[src/rtl/adc_avg_fifo.sv]
`default_nettype none
// ============================================================================
// Module      : adc_avg_fifo
// Description : Averages 2^AVG_LOG2 ADC samples into a truncated mean and
//               queues each mean in a DEPTH-entry show-ahead FIFO.
//               Optional macro ADC_AVG_DROPCNT_EN adds a saturating drop_count.
// Revision    : 1.0 - initial release
// ============================================================================
module adc_avg_fifo #(
    parameter int AVG_LOG2 = 2,
    parameter int DEPTH    = 8
) (
    input  logic                     clk,
    input  logic                     reset,
    input  logic [11:0]              sample_in,
    input  logic                     sample_valid,
    input  logic                     flush,
    input  logic                     rd_en,
    output logic [11:0]              rd_data,
    output logic                     empty,
    output logic                     full,
    output logic [$clog2(DEPTH):0]   level,
    output logic                     overflow
`ifdef ADC_AVG_DROPCNT_EN
    ,
    output logic [15:0]              drop_count
`endif
);

    localparam int c_PTR_W = $clog2(DEPTH);
    localparam int c_LVL_W = c_PTR_W + 1;
    localparam logic [c_LVL_W-1:0] c_FULL_LVL = c_LVL_W'(DEPTH);

    logic        w_offer;
    logic [11:0] w_mean;

    if (AVG_LOG2 == 0) begin : g_pass
        assign w_offer = sample_valid & ~flush & ~reset;
        assign w_mean  = sample_in;
    end else begin : g_avg
        localparam int c_CNT_W = AVG_LOG2;
        logic [11+AVG_LOG2:0] r_acc;
        logic [11+AVG_LOG2:0] w_sum;
        logic [c_CNT_W-1:0]   r_cnt;
        logic                 w_last;

        // Accumulator is 12+AVG_LOG2 bits wide, so the full sum always fits.
        assign w_sum   = r_acc + {{AVG_LOG2{1'b0}}, sample_in};
        assign w_last  = &r_cnt;
        assign w_offer = sample_valid & ~flush & ~reset & w_last;
        assign w_mean  = w_sum[11+AVG_LOG2:AVG_LOG2];

        always_ff @(posedge clk) begin
            if (reset || flush) begin
                r_acc <= '0;
                r_cnt <= '0;
            end else if (sample_valid) begin
                if (w_last) begin
                    r_acc <= '0;
                    r_cnt <= '0;
                end else begin
                    r_acc <= w_sum;
                    r_cnt <= r_cnt + c_CNT_W'(1);
                end
            end
        end
    end

    logic [11:0]        r_mem [DEPTH];
    logic [c_PTR_W-1:0] r_wr_ptr;
    logic [c_PTR_W-1:0] r_rd_ptr;
    logic [c_PTR_W-1:0] w_rd_ptr_nxt;
    logic [c_LVL_W-1:0] r_level;
    logic [11:0]        r_rd_data;
    logic               r_overflow;
    logic               w_pop_ok;
    logic               w_push_ok;
    logic               w_drop;

    assign w_pop_ok     = rd_en & ~flush & ~reset & (r_level != '0);
    assign w_push_ok    = w_offer & ((r_level != c_FULL_LVL) | w_pop_ok);
    assign w_drop       = w_offer & ~w_push_ok;
    assign w_rd_ptr_nxt = r_rd_ptr + c_PTR_W'(1);

    always_ff @(posedge clk) begin
        if (w_push_ok) begin
            r_mem[r_wr_ptr] <= w_mean;
        end
    end

    always_ff @(posedge clk) begin
        if (reset) begin
            r_wr_ptr   <= '0;
            r_rd_ptr   <= '0;
            r_level    <= '0;
            r_rd_data  <= '0;
            r_overflow <= 1'b0;
        end else if (flush) begin
            r_wr_ptr <= '0;
            r_rd_ptr <= '0;
            r_level  <= '0;
        end else begin
            if (w_push_ok) r_wr_ptr <= r_wr_ptr + c_PTR_W'(1);
            if (w_pop_ok)  r_rd_ptr <= w_rd_ptr_nxt;
            if (w_drop)    r_overflow <= 1'b1;

            // rd_data is registered, so it is loaded with the entry that
            // becomes the head after this edge; it holds when nothing replaces it.
            case ({w_push_ok, w_pop_ok})
                2'b10: begin
                    r_level <= r_level + c_LVL_W'(1);
                    if (r_level == '0) r_rd_data <= w_mean;
                end
                2'b01: begin
                    r_level <= r_level - c_LVL_W'(1);
                    if (r_level != c_LVL_W'(1)) r_rd_data <= r_mem[w_rd_ptr_nxt];
                end
                2'b11: begin
                    if (r_level == c_LVL_W'(1)) r_rd_data <= w_mean;
                    else                        r_rd_data <= r_mem[w_rd_ptr_nxt];
                end
                default: ;
            endcase
        end
    end

`ifdef ADC_AVG_DROPCNT_EN
    logic [15:0] r_drop_count;

    always_ff @(posedge clk) begin
        if (reset) begin
            r_drop_count <= '0;
        end else if (w_drop && (r_drop_count != 16'hFFFF)) begin
            r_drop_count <= r_drop_count + 16'd1;
        end
    end

    assign drop_count = r_drop_count;
`endif

    assign rd_data  = r_rd_data;
    assign level    = r_level;
    assign empty    = (r_level == '0);
    assign full     = (r_level == c_FULL_LVL);
    assign overflow = r_overflow;

endmodule
`default_nettype wire

[config.mk]
export PLATFORM = asap7
export DESIGN_NAME = adc_avg_fifo
export DESIGN_NICKNAME = d
export VERILOG_FILES = /design/src/rtl/adc_avg_fifo.sv
export SDC_FILE = /design/constraint.sdc
export NUM_CORES = 1
export LEC_CHECK = 0
export ABC_AREA = 0
export BUFFER_PORTS_ARGS = -buffer_cell BUFx2_ASAP7_75t_R
export CORE_AREA = 1 1 13.6 13.8
export CORNER = BC
export CTS_BUF_LIST = BUFx8_ASAP7_75t_R
export DETAILED_ROUTE_END_ITERATION = 7
export DIE_AREA = 0 0 14.6 14.8
export PLACE_DENSITY = 0.93
export SYNTH_ARGS = -nofsm -noshare
export SYNTH_HDL_FRONTEND = slang
export SYNTH_SLANG_ARGS = --single-unit
[constraint.sdc]
# times in ps, capacitances in fF
create_clock -name clk -period 780 [get_ports clk]
set_input_delay 234 -clock clk [delete_from_list [all_inputs] [get_ports clk]]
set_output_delay 234 -clock clk [all_outputs]
set_load 5 [all_outputs]
[asap7_excerpts/config.mk]
# From asap7/config.mk (excerpt)
# A value set with ?= is a default, which the design's own settings replace.
export DONT_USE_CELLS          = *x1p*_ASAP7* *xp*_ASAP7*
export DONT_USE_CELLS          += SDF* ICG*
export PLACE_DENSITY ?= 0.60
export MIN_ROUTING_LAYER       ?= M2
export MIN_CLK_ROUTING_LAYER   ?= M4
export MAX_ROUTING_LAYER       ?= M7
[asap7_excerpts/tech.lef]
# From asap7/lef/asap7_tech_1x_201209.lef (excerpt)
LAYER M1
  TYPE ROUTING ;
  DIRECTION VERTICAL ;
  PITCH 0.036 ;
  WIDTH 0.018 ;
END M1
LAYER M2
  TYPE ROUTING ;
  DIRECTION HORIZONTAL ;
  WIDTH 0.018 ;
  PITCH 0.045 0.036 ;
END M2
LAYER M3
  TYPE ROUTING ;
  DIRECTION VERTICAL ;
  PITCH 0.036 ;
  WIDTH 0.018 ;
END M3
LAYER M4
  TYPE ROUTING ;
  DIRECTION HORIZONTAL ;
  PITCH 0.048 ;
  WIDTH 0.024 ;
END M4
LAYER M5
  TYPE ROUTING ;
  DIRECTION VERTICAL ;
  PITCH 0.048 ;
  WIDTH 0.024 ;
END M5
LAYER M6
  TYPE ROUTING ;
  DIRECTION HORIZONTAL ;
  PITCH 0.064 ;
  WIDTH 0.032 ;
END M6
LAYER M7
  TYPE ROUTING ;
  DIRECTION VERTICAL ;
  PITCH 0.064 ;
  WIDTH 0.032 ;
  TYPE ROUTING ;
  DIRECTION VERTICAL ;
END M7
# From asap7/lef/asap7sc7p5t_28_R_1x_220121a.lef (excerpt)
SITE asap7sc7p5t
  CLASS CORE ;
  SIZE 0.054 BY 0.270 ;
END asap7sc7p5t
[asap7_excerpts/setRC.tcl]
# From asap7/setRC.tcl (excerpt)
# Resistance in kohm and capacitance in fF, per um of wire. Final timing uses extracted values instead.
set_layer_rc -layer M2 -resistance 4.62311E-02 -capacitance 1.84542E-01
set_layer_rc -layer M3 -resistance 3.63251E-02 -capacitance 1.53955E-01
set_layer_rc -layer M4 -resistance 2.03083E-02 -capacitance 1.89434E-01
set_layer_rc -layer M5 -resistance 1.93005E-02 -capacitance 1.71593E-01
set_layer_rc -layer M6 -resistance 1.18619E-02 -capacitance 1.76146E-01
set_layer_rc -layer M7 -resistance 1.25311E-02 -capacitance 1.47030E-01
set_wire_rc -signal -resistance 3.23151E-02 -capacitance 1.73323E-01
set_wire_rc -clock -resistance 5.13971E-02 -capacitance 1.44549E-01
[asap7_excerpts/cells.lib]
/* An excerpt, not the whole library; the values are those that the flow read. Cells: for some kinds
   of gate, the type with the most instances after synthesis of the first run. It also covers part
   of the worst setup path after layout of the first run. Delay tables are given for some arcs of
   that path, cut to the rows and columns near its slews and loads. Where several tables fit an
   arc's edges, the slowest sets its delay; tables that set no delay on this path are left out.
   Units and nominal conditions, the same in each file, are given once. Everything else is left out.
   */
/* asap7/lib/NLDM/asap7sc7p5t_INVBUF_RVT_FF_nldm_220122.lib.gz */
library (asap7sc7p5t_INVBUF_RVT_FF_nldm_211120) {
  delay_model : table_lookup;
  capacitive_load_unit (1,ff);
  leakage_power_unit : "1pW";
  time_unit : "1ps";
  voltage_unit : "1V";
  nom_temperature : 0;
  nom_voltage : 0.77;
  operating_conditions (PVT_0P77V_0C) {
    process : 1;
    temperature : 0;
    voltage : 0.77;
  }
  lu_table_template (delay_template_7x7_x1) {
    variable_1 : input_net_transition;
    variable_2 : total_output_net_capacitance;
  }
  cell (BUFx2_ASAP7_75t_R) {
    area : 0.0729;
    pin (Y) {
      direction : output;
      function : "A";
      timing () {
        related_pin : "A";
        timing_sense : positive_unate;
        timing_type : combinational;
        cell_fall (delay_template_7x7_x1) {
          index_1 ("5, 10");
          index_2 ("5.76, 11.52, 23.04");
          values ( \
            "19.421, 26.363, 39.8217", \
            "21.0313, 27.9712, 41.4448" \
          );
        }
      }
    }
    pin (A) {
      direction : input;
      capacitance : 0.577042;
      rise_capacitance : 0.577042;
      fall_capacitance : 0.576706;
    }
  }
}
/* asap7/lib/NLDM/asap7sc7p5t_OA_RVT_FF_nldm_211120.lib.gz */
library (asap7sc7p5t_OA_RVT_FF_nldm_211120) {
  lu_table_template (delay_template_7x7_x1) {
    variable_1 : input_net_transition;
    variable_2 : total_output_net_capacitance;
  }
  cell (OA21x2_ASAP7_75t_R) {
    area : 0.10206;
    leakage_power () {
      value : 118.393;
    }
    pin (Y) {
      direction : output;
      function : "(A1 * B) + (A2 * B)";
      timing () {
        related_pin : "B";
        timing_sense : positive_unate;
        timing_type : combinational;
        when : "(A1 * !A2)";
        cell_rise (delay_template_7x7_x1) {
          index_1 ("20, 40, 80");
          index_2 ("1.44, 2.88");
          values ( \
            "18.9316, 21.4773", \
            "21.713, 24.3251", \
            "25.7161, 28.3808" \
          );
        }
      }
    }
    pin (A1) {
      direction : input;
      capacitance : 0.618357;
      rise_capacitance : 0.61012;
      fall_capacitance : 0.618357;
    }
    pin (A2) {
      direction : input;
      capacitance : 0.64849;
      rise_capacitance : 0.64849;
      fall_capacitance : 0.648421;
    }
    pin (B) {
      direction : input;
      capacitance : 0.636321;
      rise_capacitance : 0.636321;
      fall_capacitance : 0.629252;
    }
  }
}
/* asap7/lib/NLDM/asap7sc7p5t_SIMPLE_RVT_FF_nldm_211120.lib.gz */
library (asap7sc7p5t_SIMPLE_RVT_FF_nldm_250407) {
  lu_table_template (delay_template_7x7) {
    variable_1 : input_net_transition;
    variable_2 : total_output_net_capacitance;
  }
  cell (AND3x1_ASAP7_75t_R) {
    area : 0.08748;
    pin (Y) {
      direction : output;
      function : "(A * B * C)";
      timing () {
        related_pin : "B";
        timing_sense : positive_unate;
        timing_type : combinational;
        cell_rise (delay_template_7x7) {
          index_1 ("80, 160");
          index_2 ("2.88, 5.76, 11.52");
          values ( \
            "33.5729, 41.7565, 57.2065", \
            "39.4779, 47.7063, 63.1082" \
          );
        }
      }
    }
    pin (A) {
      direction : input;
      capacitance : 0.653322;
      rise_capacitance : 0.652422;
      fall_capacitance : 0.653322;
    }
    pin (B) {
      direction : input;
      capacitance : 0.612447;
      rise_capacitance : 0.612447;
      fall_capacitance : 0.601276;
    }
    pin (C) {
      direction : input;
      capacitance : 0.645417;
      rise_capacitance : 0.645417;
      fall_capacitance : 0.633478;
    }
  }
  cell (NAND2x1_ASAP7_75t_R) {
    area : 0.08748;
    cell_leakage_power : 73.0228;
    leakage_power () {
      value : 73.0228;
    }
    pin (Y) {
      direction : output;
      function : "(!A) + (!B)";
      timing () {
        related_pin : "B";
        timing_sense : negative_unate;
        timing_type : combinational;
        cell_fall (delay_template_7x7) {
          index_1 ("40, 80");
          index_2 ("2.88, 5.76");
          values ( \
            "17.3905, 25.3686", \
            "21.5665, 32.2384" \
          );
        }
      }
    }
    pin (A) {
      direction : input;
      capacitance : 1.07898;
      rise_capacitance : 1.07898;
      fall_capacitance : 1.04531;
    }
    pin (B) {
      direction : input;
      capacitance : 1.08055;
      rise_capacitance : 1.07894;
      fall_capacitance : 1.08055;
    }
  }
  cell (NOR2x1_ASAP7_75t_R) {
    area : 0.08748;
    pin (Y) {
      direction : output;
      function : "(!A * !B)";
      timing () {
        related_pin : "B";
        timing_sense : negative_unate;
        timing_type : combinational;
        cell_rise (delay_template_7x7) {
          index_1 ("10, 20, 40");
          index_2 ("11.52, 23.04, 46.08");
          values ( \
            "35.4657, 64.9064, 123.721", \
            "38.6546, 68.128, 126.977", \
            "45.1159, 74.5354, 133.43" \
          );
        }
      }
    }
    pin (A) {
      direction : input;
      capacitance : 1.08944;
      rise_capacitance : 1.05275;
      fall_capacitance : 1.08944;
    }
    pin (B) {
      direction : input;
      capacitance : 1.10419;
      rise_capacitance : 1.10419;
      fall_capacitance : 1.10223;
    }
  }
  cell (OR3x1_ASAP7_75t_R) {
    area : 0.08748;
    pin (Y) {
      direction : output;
      function : "(A) + (B) + (C)";
      timing () {
        related_pin : "C";
        timing_sense : positive_unate;
        timing_type : combinational;
        cell_fall (delay_template_7x7) {
          index_1 ("20, 40");
          index_2 ("23.04, 46.08");
          values ( \
            "76.9363, 130.167", \
            "79.8719, 133.097" \
          );
        }
      }
    }
    pin (A) {
      direction : input;
      capacitance : 0.653695;
      rise_capacitance : 0.653695;
      fall_capacitance : 0.652467;
    }
    pin (B) {
      direction : input;
      capacitance : 0.613187;
      rise_capacitance : 0.60146;
      fall_capacitance : 0.613187;
    }
    pin (C) {
      direction : input;
      capacitance : 0.646268;
      rise_capacitance : 0.633163;
      fall_capacitance : 0.646268;
    }
  }
}
/* asap7/lib/NLDM/asap7sc7p5t_SEQ_RVT_FF_nldm_220123.lib */
library (asap7sc7p5t_SEQ_RVT_FF_nldm_220123) {
  cell (DFFHQNx1_ASAP7_75t_R) {
    area : 0.2916;
    leakage_power () {
      value : 150.698;
    }
    pin (QN) {
      direction : output;
      function : "IQN";
    }
    pin (CLK) {
      direction : input;
      capacitance : 0.52201;
      rise_capacitance : 0.517449;
      fall_capacitance : 0.52201;
    }
    pin (D) {
      direction : input;
      capacitance : 0.62135;
      rise_capacitance : 0.62135;
      fall_capacitance : 0.619256;
    }
    ff (IQN,IQNN) {
      clocked_on : "CLK";
      next_state : "!D";
    }
  }
}
Yosys cells after proc, flatten, opt, wreduce, memory -nomap -nowiden:

Memories as Yosys holds them, arrays and structs flattened.
Cells that the tools add are included.

* reduce and logical (&&, ||, !) cells: 9
* divide/modulo/power cells: 0
* bitwise logic cells: 12
* $mul: 0
* add/subtract/negate cells: 6
* multiplexer cells: 9
* $lt $le $gt $ge: 0
* eq/ne operators: 9
* shift operators: 0

Operators with widths (count)
* $mux W12: 3
* $pmux W12 S3: 1
* $add A14 B12 Y14: 1
* $mux W14: 1
* $and A1 B1 Y1: 8
* $pmux W4 S2: 1
* $add A3 B1 Y3 const B: 2
* $add A4 B1 Y4 const B: 1
* $eq A2 B2 Y1 const B: 2
* $eq A4 B1 Y1 const B: 1
* $eq A4 B4 Y1 const B: 1
* $logic_not A4 Y1: 1
* $ne A2 B2 Y1 const B: 2
* $ne A4 B1 Y1 const B: 1
* $ne A4 B4 Y1 const B: 1
* $reduce_and A2 Y1: 2
* $reduce_and A4 Y1: 1
* $reduce_bool A4 Y1: 1
* $sub A4 B1 Y4 const B: 1
* $not A1 Y1: 3
* $reduce_bool A3 Y1: 1
* $add A2 B1 Y2 const B: 1
* $eq A2 B1 Y1 const B: 1
* $mux W1: 2
* 5 further kinds: 5

* memory bits (writable): 96
* latch bits: 0
* register bits after elaboration: 39
* output and inout bits: 19
* memory bits (read-only): 0
* memories kept: 1

Memories
* r_mem: words 8, bits a word 12, rd ports 1, clocked after Yosys merged registers in 0, write ports 1, RTL line 69 `logic [11:0] r_mem [DEPTH];`

Logic depth before layout (Yosys ltp):

Gate-level depths: netlist of the first run.

* word-level depth: 9
* gate-level depth with buffers: 11
* mapped depth without buffers: 10

Worst setup path before layout of the first run:

OpenSTA, ideal clock, no wires.

* path type: input -> register
* start: input sample_valid
* end: memory r_mem[4][4]
* library setup time: 15.1 ps
* path buffers: 4
* stages: 10
* setup slack: 344.2 ps
* data arrival time: 420.8 ps
* cells stage by stage: BUFx2 -> AND3x1 -> AND3x1 -> BUFx2 -> NAND2x1 -> OR3x1 -> BUFx3 -> BUFx3 -> NAND2x1 -> OA21x2

* word-level cells in the longest chain between the ends: 6

Ends and longest elaborated chain
* start, declared: RTL line 16 `input logic sample_valid,`
* $and A1 B1 Y1 (3 in a row): RTL line 50 `assign w_offer = sample_valid & ~flush & ~reset & w_last;`
* $and A1 B1 Y1: RTL line 81 `assign w_push_ok = w_offer & ((r_level != c_FULL_LVL) | w_pop_ok);`
* $mux W1: RTL line 86 `if (w_push_ok) begin`
* $mux W1 (implied by the code): RTL line 87 `r_mem[r_wr_ptr] <= w_mean;`
* end, declared: RTL line 69

Every way passes these cells.

Worst setup path in the final report of the first run:

* start: input reset
* end: memory r_mem[4][5]

* word-level cells in the longest chain between the ends: 7
* elaborated cells on any way between the ends: 9
* classes of those cells: mux (2); bitwise (7)

Ends and longest elaborated chain
* start, declared: RTL line 14 `input logic reset,`
* $not A1 Y1 *: RTL line 50, 80
* $and A1 B1 Y1 (2 in a row): RTL line 80 `assign w_pop_ok = rd_en & ~flush & ~reset & (r_level != '0);`
* $or A1 B1 Y1: RTL line 81
* $and A1 B1 Y1 *: RTL line 81
* $mux W1 *: RTL line 86
* $mux W1 (implied by the code) *: RTL line 87

Mark *: on every way between the ends. The rest lies on a longest branch, timed or not.

Cells and area after synthesis of the first run, for the excerpt's cell types:

Cells by type
* DFFHQNx1: count 135, area of all instances 39.366 µm²
* OA21x2: count 105, area of all instances 10.716 µm²
* NAND2x1: count 105, area of all instances 9.185 µm²
* BUFx2: count 31, area of all instances 2.260 µm²
* AND3x1: count 21, area of all instances 1.837 µm²
* NOR2x1: count 18, area of all instances 1.575 µm²
* OR3x1: count 17, area of all instances 1.487 µm²
* other types (31): count 320, area of all instances 33.519 µm²
* total: count 752, area of all instances 99.946 µm²

Cell delays on the worst setup path of the routed design of the first run:

With extracted wires. A load is pins plus wire; the timer also models wire resistance, so a delay can differ from the table's value at that load.

* path type: input -> register
* input arrival: 234.0 ps

Arcs
* BUFx2: arc A -> Y, transitions fall -> fall, wire delay to the input 0.0 ps, input slew 0.1 ps, fanout 13, load 12.48 fF, arc delay 24.9 ps
* NOR2x1: arc B -> Y, transitions fall -> rise, wire delay to the input 1.5 ps, input slew 36.4 ps, fanout 28, load 21.85 fF, arc delay 68.6 ps
* AND3x1: arc B -> Y, transitions rise -> rise, wire delay to the input 0.9 ps, input slew 136.7 ps, fanout 6, load 7.83 fF, arc delay 51.1 ps
* NAND2x1: arc B -> Y, transitions rise -> fall, wire delay to the input 1.1 ps, input slew 53.1 ps, fanout 5, load 4.26 fF, arc delay 22.7 ps
* OR3x1: arc C -> Y, transitions fall -> fall, wire delay to the input 0.6 ps, input slew 32.9 ps, fanout 24, load 24.47 fF, arc delay 77.8 ps
* NAND2x1: arc B -> Y, transitions fall -> rise, wire delay to the input 8.9 ps, input slew 137.0 ps, fanout 1, load 0.92 fF, arc delay 25.3 ps
* OA21x2: arc B -> Y, transitions rise -> rise, wire delay to the input 0.1 ps, input slew 27.8 ps, fanout 1, load 0.74 fF, arc delay 18.8 ps

* data arrival time: 536.5 ps
* data required time: 818.0 ps
* setup slack: 281.5 ps

==> results of run 1 <==
-- layer usage --
metal | up-vias | routed length, um | share of wire (%) | track usage, %
M5 | 0 | 48 | 2.4 | 2.75
M7 | - | 0 | 0 | 0
M3 | 499 | 1020 | 52 | 24.6
M1 | 2609 | - | - | -
M4 | 60 | 235 | 12 | 3.97
M2 | 3715 | 663 | 34 | 24.0
M6 | 0 | 0 | 0 | 0
-- layout by cell type, fill, tap and decap left out, drive strengths merged, types with 2 or more instances in the layout --
master / instances
NAND3: 2
MAJ: 3
OA211: 15
XOR2: 7
BUF: 55
AND4: 4
XNOR2: 19
OR4: 5
AND2: 36
OR2: 13
OR3: 17
AO21: 48
AOI211: 3
OA22: 25
NOR2: 18
OA21: 105
OAI22: 4
AND3: 21
OAI21: 10
DFFHQN: 135
AO221: 6
OA222: 8
AO22: 14
AOI21: 6
AO32: 11
NAND2: 106
INV: 65
-- worst max-delay path, stage by stage --
cell     delay (ps)
BUFx2            25
NOR2x1           69
AND3x1           51
NAND2x1          23
OR3x1            78
NAND2x1          25
OA21x2           19
-- layout make-up --
class                   instances  area, um2
clock buffers                  20       3.50
clock inverters                10      0.671
fillers                       683       53.8
inverters                      55       2.41
multi-input cells             511       53.9
flip-flops and latches        135       39.4
well taps                      94       2.74
repair buffers                 35       2.55
-- worst min-delay path by stage --
stage                     slack (ps)                    end  cells past startpoint
after global routing              39  overflow$_SDFFE_PP0P_                      1
after floorplan                   35  overflow$_SDFFE_PP0P_                      1
final                             37  overflow$_SDFFE_PP0P_                      1
after CTS                         37  overflow$_SDFFE_PP0P_                      1
after global placement            36  overflow$_SDFFE_PP0P_                      1
after detailed placement          37  overflow$_SDFFE_PP0P_                      1
-- flip-flops by register name, summed over array words and instances, names as in the netlist --
name	count
r_mem	96
r_rd_ptr	3
level	4
g_avg.r_acc	14
g_avg.r_cnt	2
rd_data	12
r_wr_ptr	3
overflow	1
-- logic make-up (layout without fill, tap and decap cells) --
family	Yosys count	after routing	synth area share, %
compound gates	257	257	29.0
simple gates	224	224	20.1
flops	135	135	39.4
buf+inv	106	120	6.68
xor+xnor	26	26	4.17
fa+ha+maj	4	4	0.598
-- stage by stage --
stage                     power [mW]  util [%]
final                          0.529      66.1
after global routing           0.538      66.1
after CTS                      0.528      66.1
after detailed placement       0.316      63.5
after global placement         0.315      63.5
after floorplan                0.307         -
-- report_power, final --
| part | total (mW) | switching [mW] | leakage [nW] | internal [mW] |
|---|---|---|---|---|
| Combinational | 0.0432 | 0.0255 | 52.1 | 0.0176 |
| Clock | 0.222 | 0.101 | 3.47 | 0.120 |
| Sequential | 0.265 | 0.00150 | 18.3 | 0.263 |
| Total | 0.529 | 0.128 | 73.9 | 0.401 |
==> key figures, run 1 <==
Min path
  – Worst hold start: overflow$_SDFFE_PP0P_
  – Worst min-delay path category: reg -> reg

Clock network
  – CTS max path bufs: 2
  – H-tree depth: 4
  – Post-cts resize count: 0
  – CTS tree: done
  – Root Buffer: BUFx8
  – Post-cts hold buffer count: 0
  – Inserted Clock Buffers: 17
  – Worst skew pair latency: ~51 ps
  – Sink Count: 135
  – Clk pin slew, worst setup/hold paths: 12 ps
  – Post-CTS setup buffers: 0

Critical path
  – Reg2Reg Depth: 7
  – Setup crit end: r_mem[4][5]$_DFFE_PP_
  – CP Capture Type: flop
  – WP data required: 818 ps
  – Crit-path max FO: 28
  – Data arrival time of the worst path: 536 ps
  – R2R Setup Slk: 466 ps
  – Critical path origin: reset
  – Startpoint types: primary input
  – Reg2Reg Launch Point: r_rd_ptr[1]$_SDFFE_PP0P_
  – Critical path type: in -> reg
  – Reg-to-Reg End: rd_data[4]$_SDFFE_PP0P_

Drt
  – DRT Pass-1 Iters: 6
  – DRC viols: 0
  – Via Count: slightly below 7,000
  – Vias/cell: ~8.0
  – DRT iter0 DRCs: 221
  – Routed Antenna Nets: 0
  – Wirelength per Cell: approximately 2.3 um
  – Post-Route WL: between 1500 and 2000 um

Timing
  – Worst Tran Pin Value: 165 ps
  – Final Max Slew Viols: 0
  – Final period utilization: a little under two thirds
  – Clock skew after layout: 7.45 ps
  – Final setup viols: 0
  – Worst hold margin: 36.7 ps
  – Minimum clock period: 498 ps
  – Fmax: around 2000 MHz
  – Rel. slew slack: 48.4%
  – Setup ws final: between 200 and 300 ps
  – Unrepaired setup endpoints after global routing: no
  – Setup TNS: 0 ps
  – Final Hold Vio Count: 0

GRT
  – First-pass GRT wire length: 3110 um
  – Vias in the first global route: 6,384
  – Global route total overflow: 0
  – Largest net degree at the start of global routing: 29
  – Total GRT Usage: 11.4%

Power and ir drop
  – Peak VDD IR: between 1500 and 2000 uV
  – Leakage power: 73.9 nW
  – PwrDens: 5040 nW/um2

Layout
  – Share of cells above drive strength 1: approximately 40%
  – Non-filler cells, final: 860
  – Area delta synth->final: 5.19%
  – ANT cells: 0
  – Fin area: 105 um2
  – Final Net Count: 773

Place
  – Cell Area, Placed: roughly 100 um2
  – Port bufs: 35
  – Routability Congestion: ~0.58
  – Cells after DPL: 830
  – DP HPWL: 1360 um
  – Pre-CTS setup slack: around 240 ps

Synthesis
  – Most frequent cell after synthesis: DFFHQNx1
  – Distinct cells, synth: 38
  – Mapped Area: 99.9 um2
  – Post-Syn Nets: between 700 and 800
  – Synth Register Bits: 135
  – Top_reg_cell synth: DFFHQNx1
  – Post-synth ARST share: 0%
  – Synth top cells by count: 135 x DFFHQNx1, 105 x NAND2x1, 105 x OA21x2
  – Synth warnings: 1
  – Top cell type's share of synthesized area: 39.4%
  – Sequential area share after synthesis: 39.4%
  – Ranking of synthesized cells by area: DFFHQNx1 39%, OA21x2 11%, NAND2x1 9.2%
  – Avg Inst Size Synth: between 0.1 and 0.15 um2
  – Cells after Synth: 752
  – Largest area contributor in the netlist: DFFHQNx1

Floorplan
  – Starting Density: 62.9%
  – Row Count: 47
  – Core Region: ~160 um2
  – Die height: 14.8 um
  – Die width: 14.6 um
  – DIE AREA: 216 um2
  – Top Ports: 36

Outcome
  – Status: finished, final reports clean

Flow run
  – Max_cap viols: 0
No activity file was read; power rests on OpenSTA's default activity.
==> run 2, diff against run 1 <==
--- a/config.mk
+++ b/config.mk
@@ -7,12 +7,12 @@
 export LEC_CHECK = 0
 export ABC_AREA = 0
 export BUFFER_PORTS_ARGS = -buffer_cell BUFx2_ASAP7_75t_R
-export CORE_AREA = 1 1 13.6 13.8
+export CORE_AREA = 1 1 13.7 13.9
 export CORNER = BC
 export CTS_BUF_LIST = BUFx8_ASAP7_75t_R
 export DETAILED_ROUTE_END_ITERATION = 7
-export DIE_AREA = 0 0 14.6 14.8
-export PLACE_DENSITY = 0.93
+export DIE_AREA = 0 0 14.7 14.9
+export PLACE_DENSITY = 0.92
 export SYNTH_ARGS = -nofsm -noshare
 export SYNTH_HDL_FRONTEND = slang
 export SYNTH_SLANG_ARGS = --single-unit
==> constraint.sdc (replaced) <==
# times in ps, capacitances in fF
create_clock -name clk -period 500 [get_ports clk]
set_input_delay 150 -clock clk [delete_from_list [all_inputs] [get_ports clk]]
set_output_delay 150 -clock clk [all_outputs]
set_load 5 [all_outputs]
==> run 2 against run 1 <==
  * Sequential share of layout area down 0.057 points
  * Flip-flop and latch count unchanged
  * Utilization down 0.47 points
  * Highest routed layer unchanged
  * Power up 55%
  * Clock power up 54%
==> key figures, run 2 (same netlist as run 1, synthesis figures left out) <==
Layout
  – Max reg flops: 96
  – Layout filler cell count: 718
  – Largest Register: r_mem
  – Commonest non-fill, non-tap cells in the layout: 135 x DFFHQNx1, 105 x NAND2x1, 105 x OA21x2
  – Share of cells above drive strength 1: 39.1%
  – Fin area: between 100 and 150 um2
  – Area delta synth->final: 5.35%
  – Final Net Count: 775
  – ANT cells: 0
  – Most common cell after layout, fill and taps aside: DFFHQNx1

Min path
  – Hold path depth: 1
  – Worst min-delay path category: reg -> reg

Place
  – Port bufs: 35
  – Cell Area, Placed: 101 um2
  – Routability Congestion: 0.571
  – DP HPWL: 1370 um

Floorplan
  – Row Count: 47
  – Die width: approximately 15 um
  – Die height: 14.9 um
  – DIE AREA: 219 um2
  – Top Ports: 36
  – Starting Density: 62.3%
  – Core Region: 160 um2

Critical path
  – CP Capture Type: flop
  – Critical path type: in -> reg
  – Reg2Reg Depth: 7
  – Data arrival time of the worst path: 394 ps
  – WP data required: between 500 and 600 ps
  – Startpoint types: primary input
  – Crit-path max FO: 24

Clock network
  – Clk pin slew, worst setup/hold paths: 12 ps
  – Post-cts hold buffer count: 0
  – Inserted Clock Buffers: 17
  – Worst skew pair latency: 48 ps
  – Root Buffer: BUFx8
  – Post-CTS setup buffers: 0
  – H-tree depth: 4
  – CTS tree: done
  – CTS max path bufs: 2
  – Sink Count: 135
  – Post-cts resize count: 0

Timing
  – Worst Tran Pin Value: 172 ps
  – Final period utilization: 71.2%
  – Clock skew after layout: between 3 and 4 ps
  – Unrepaired setup endpoints after global routing: no
  – Rel. slew slack: 46.3%
  – Fmax: 2810 MHz
  – Minimum clock period: 356 ps
  – Setup TNS: 0 ps
  – Final Hold Vio Count: 0
  – Final setup viols: 0
  – Final Max Slew Viols: 0

GRT
  – Largest net degree at the start of global routing: 28
  – Total GRT Usage: 11.2%
  – Vias in the first global route: approximately 6,300
  – First-pass GRT wire length: 3130 um
  – Global route total overflow: 0

Power and ir drop
  – Peak VDD IR: 2400 uV
  – Total power: 0.822 mW
  – Sw frac: around 25%
  – Combinational share of power: about 8.2%
  – PwrDens: about 8000 nW/um2
  – Leakage power: 74.1 nW
  – Sequential power share: 50.2%
  – Clock power share: 41.6%
  – Sw Pwr: 0.209 mW
  – Internal Power: just over 0.6 mW

Drt
  – Wirelength per Cell: 2.32 um
  – Via Count: 7,050
  – Post-Route WL: about 2000 um
  – DRC viols: 0
  – Vias/cell: 8.17
  – DRT iter0 DRCs: 236
  – Routed Antenna Nets: 0
  – DRT Pass-1 Iters: 4

Flow run
  – Max_cap viols: 0

Outcome
  – Status: finished, final reports clean
## run 2: changes by cell type in the layout (fill, tap and decap cells not counted), sizes merged
| cell | delta |
|---|---|
| INV | +3 |
## run 2: final cells by class
class / count / area [um2] / area share (%)
Sequential cell: 135 / 39.4 / 37.4
Clock inverter: 13 / 1.01 / 0.955
Tap cell: 94 / 2.74 / 2.60
Clock buffer: 18 / 3.15 / 2.99
Inverter: 55 / 2.41 / 2.28
Multi-Input combinational cell: 511 / 53.9 / 51.2
Timing Repair Buffer: 37 / 2.73 / 2.59
## run 2: power groups by stage
| stage | clock [mW] | sequential [mW] | combinational [mW] |
|---|---|---|---|
| after floorplan | 0 | 0.426 | 0.0523 |
| after global placement | 0 | 0.426 | 0.0651 |
| after detailed placement | 0 | 0.426 | 0.0661 |
| after CTS | 0.342 | 0.413 | 0.0665 |
| after global routing | 0.354 | 0.413 | 0.0694 |
| final | 0.342 | 0.413 | 0.0671 |
## run 2: final timing paths
| kind | endpoint | start | slack [ps] |
|---|---|---|---|
| setup / recovery | r_mem[6][1]$_DFFE_PP_ | sample_valid | 144 |
| hold / removal | overflow$_SDFFE_PP0P_ | overflow$_SDFFE_PP0P_ | 37 |
| setup reg to reg | r_mem[6][1]$_DFFE_PP_ | level[0]$_SDFFE_PP0P_ | 191 |
| hold reg to reg | overflow$_SDFFE_PP0P_ | overflow$_SDFFE_PP0P_ | 37 |
## run 2: per-layer routing
layer | GRT usage, % | vias up | wire length, um
M4 | 3.09 | 62 | 234
M3 | 23.7 | 539 | 1050
M1 | - | 2614 | -
M2 | 24.7 | 3835 | 667
M6 | 0 | 0 | 0
M5 | 2.57 | 0 | 50
M7 | 0 | - | 0
## run 2: critical path: stages
cell and delay (ps):
BUFx2 19, AND3x1 26, AND3x1 39, NAND2x1 22, OR3x1 77, NAND2x1 26, OA21x2 19
## run 2: through the flow
stage,hold WS (ps),worst slack [ps],cells,utilization [%]
after global placement,36.2,106,832,63.1
after floorplan,35.3,148,752,-
after global routing,38.3,142,863,65.7
final,36.9,144,863,65.7
after detailed placement,36.7,102,832,63.1
after CTS,36.9,153,863,65.7
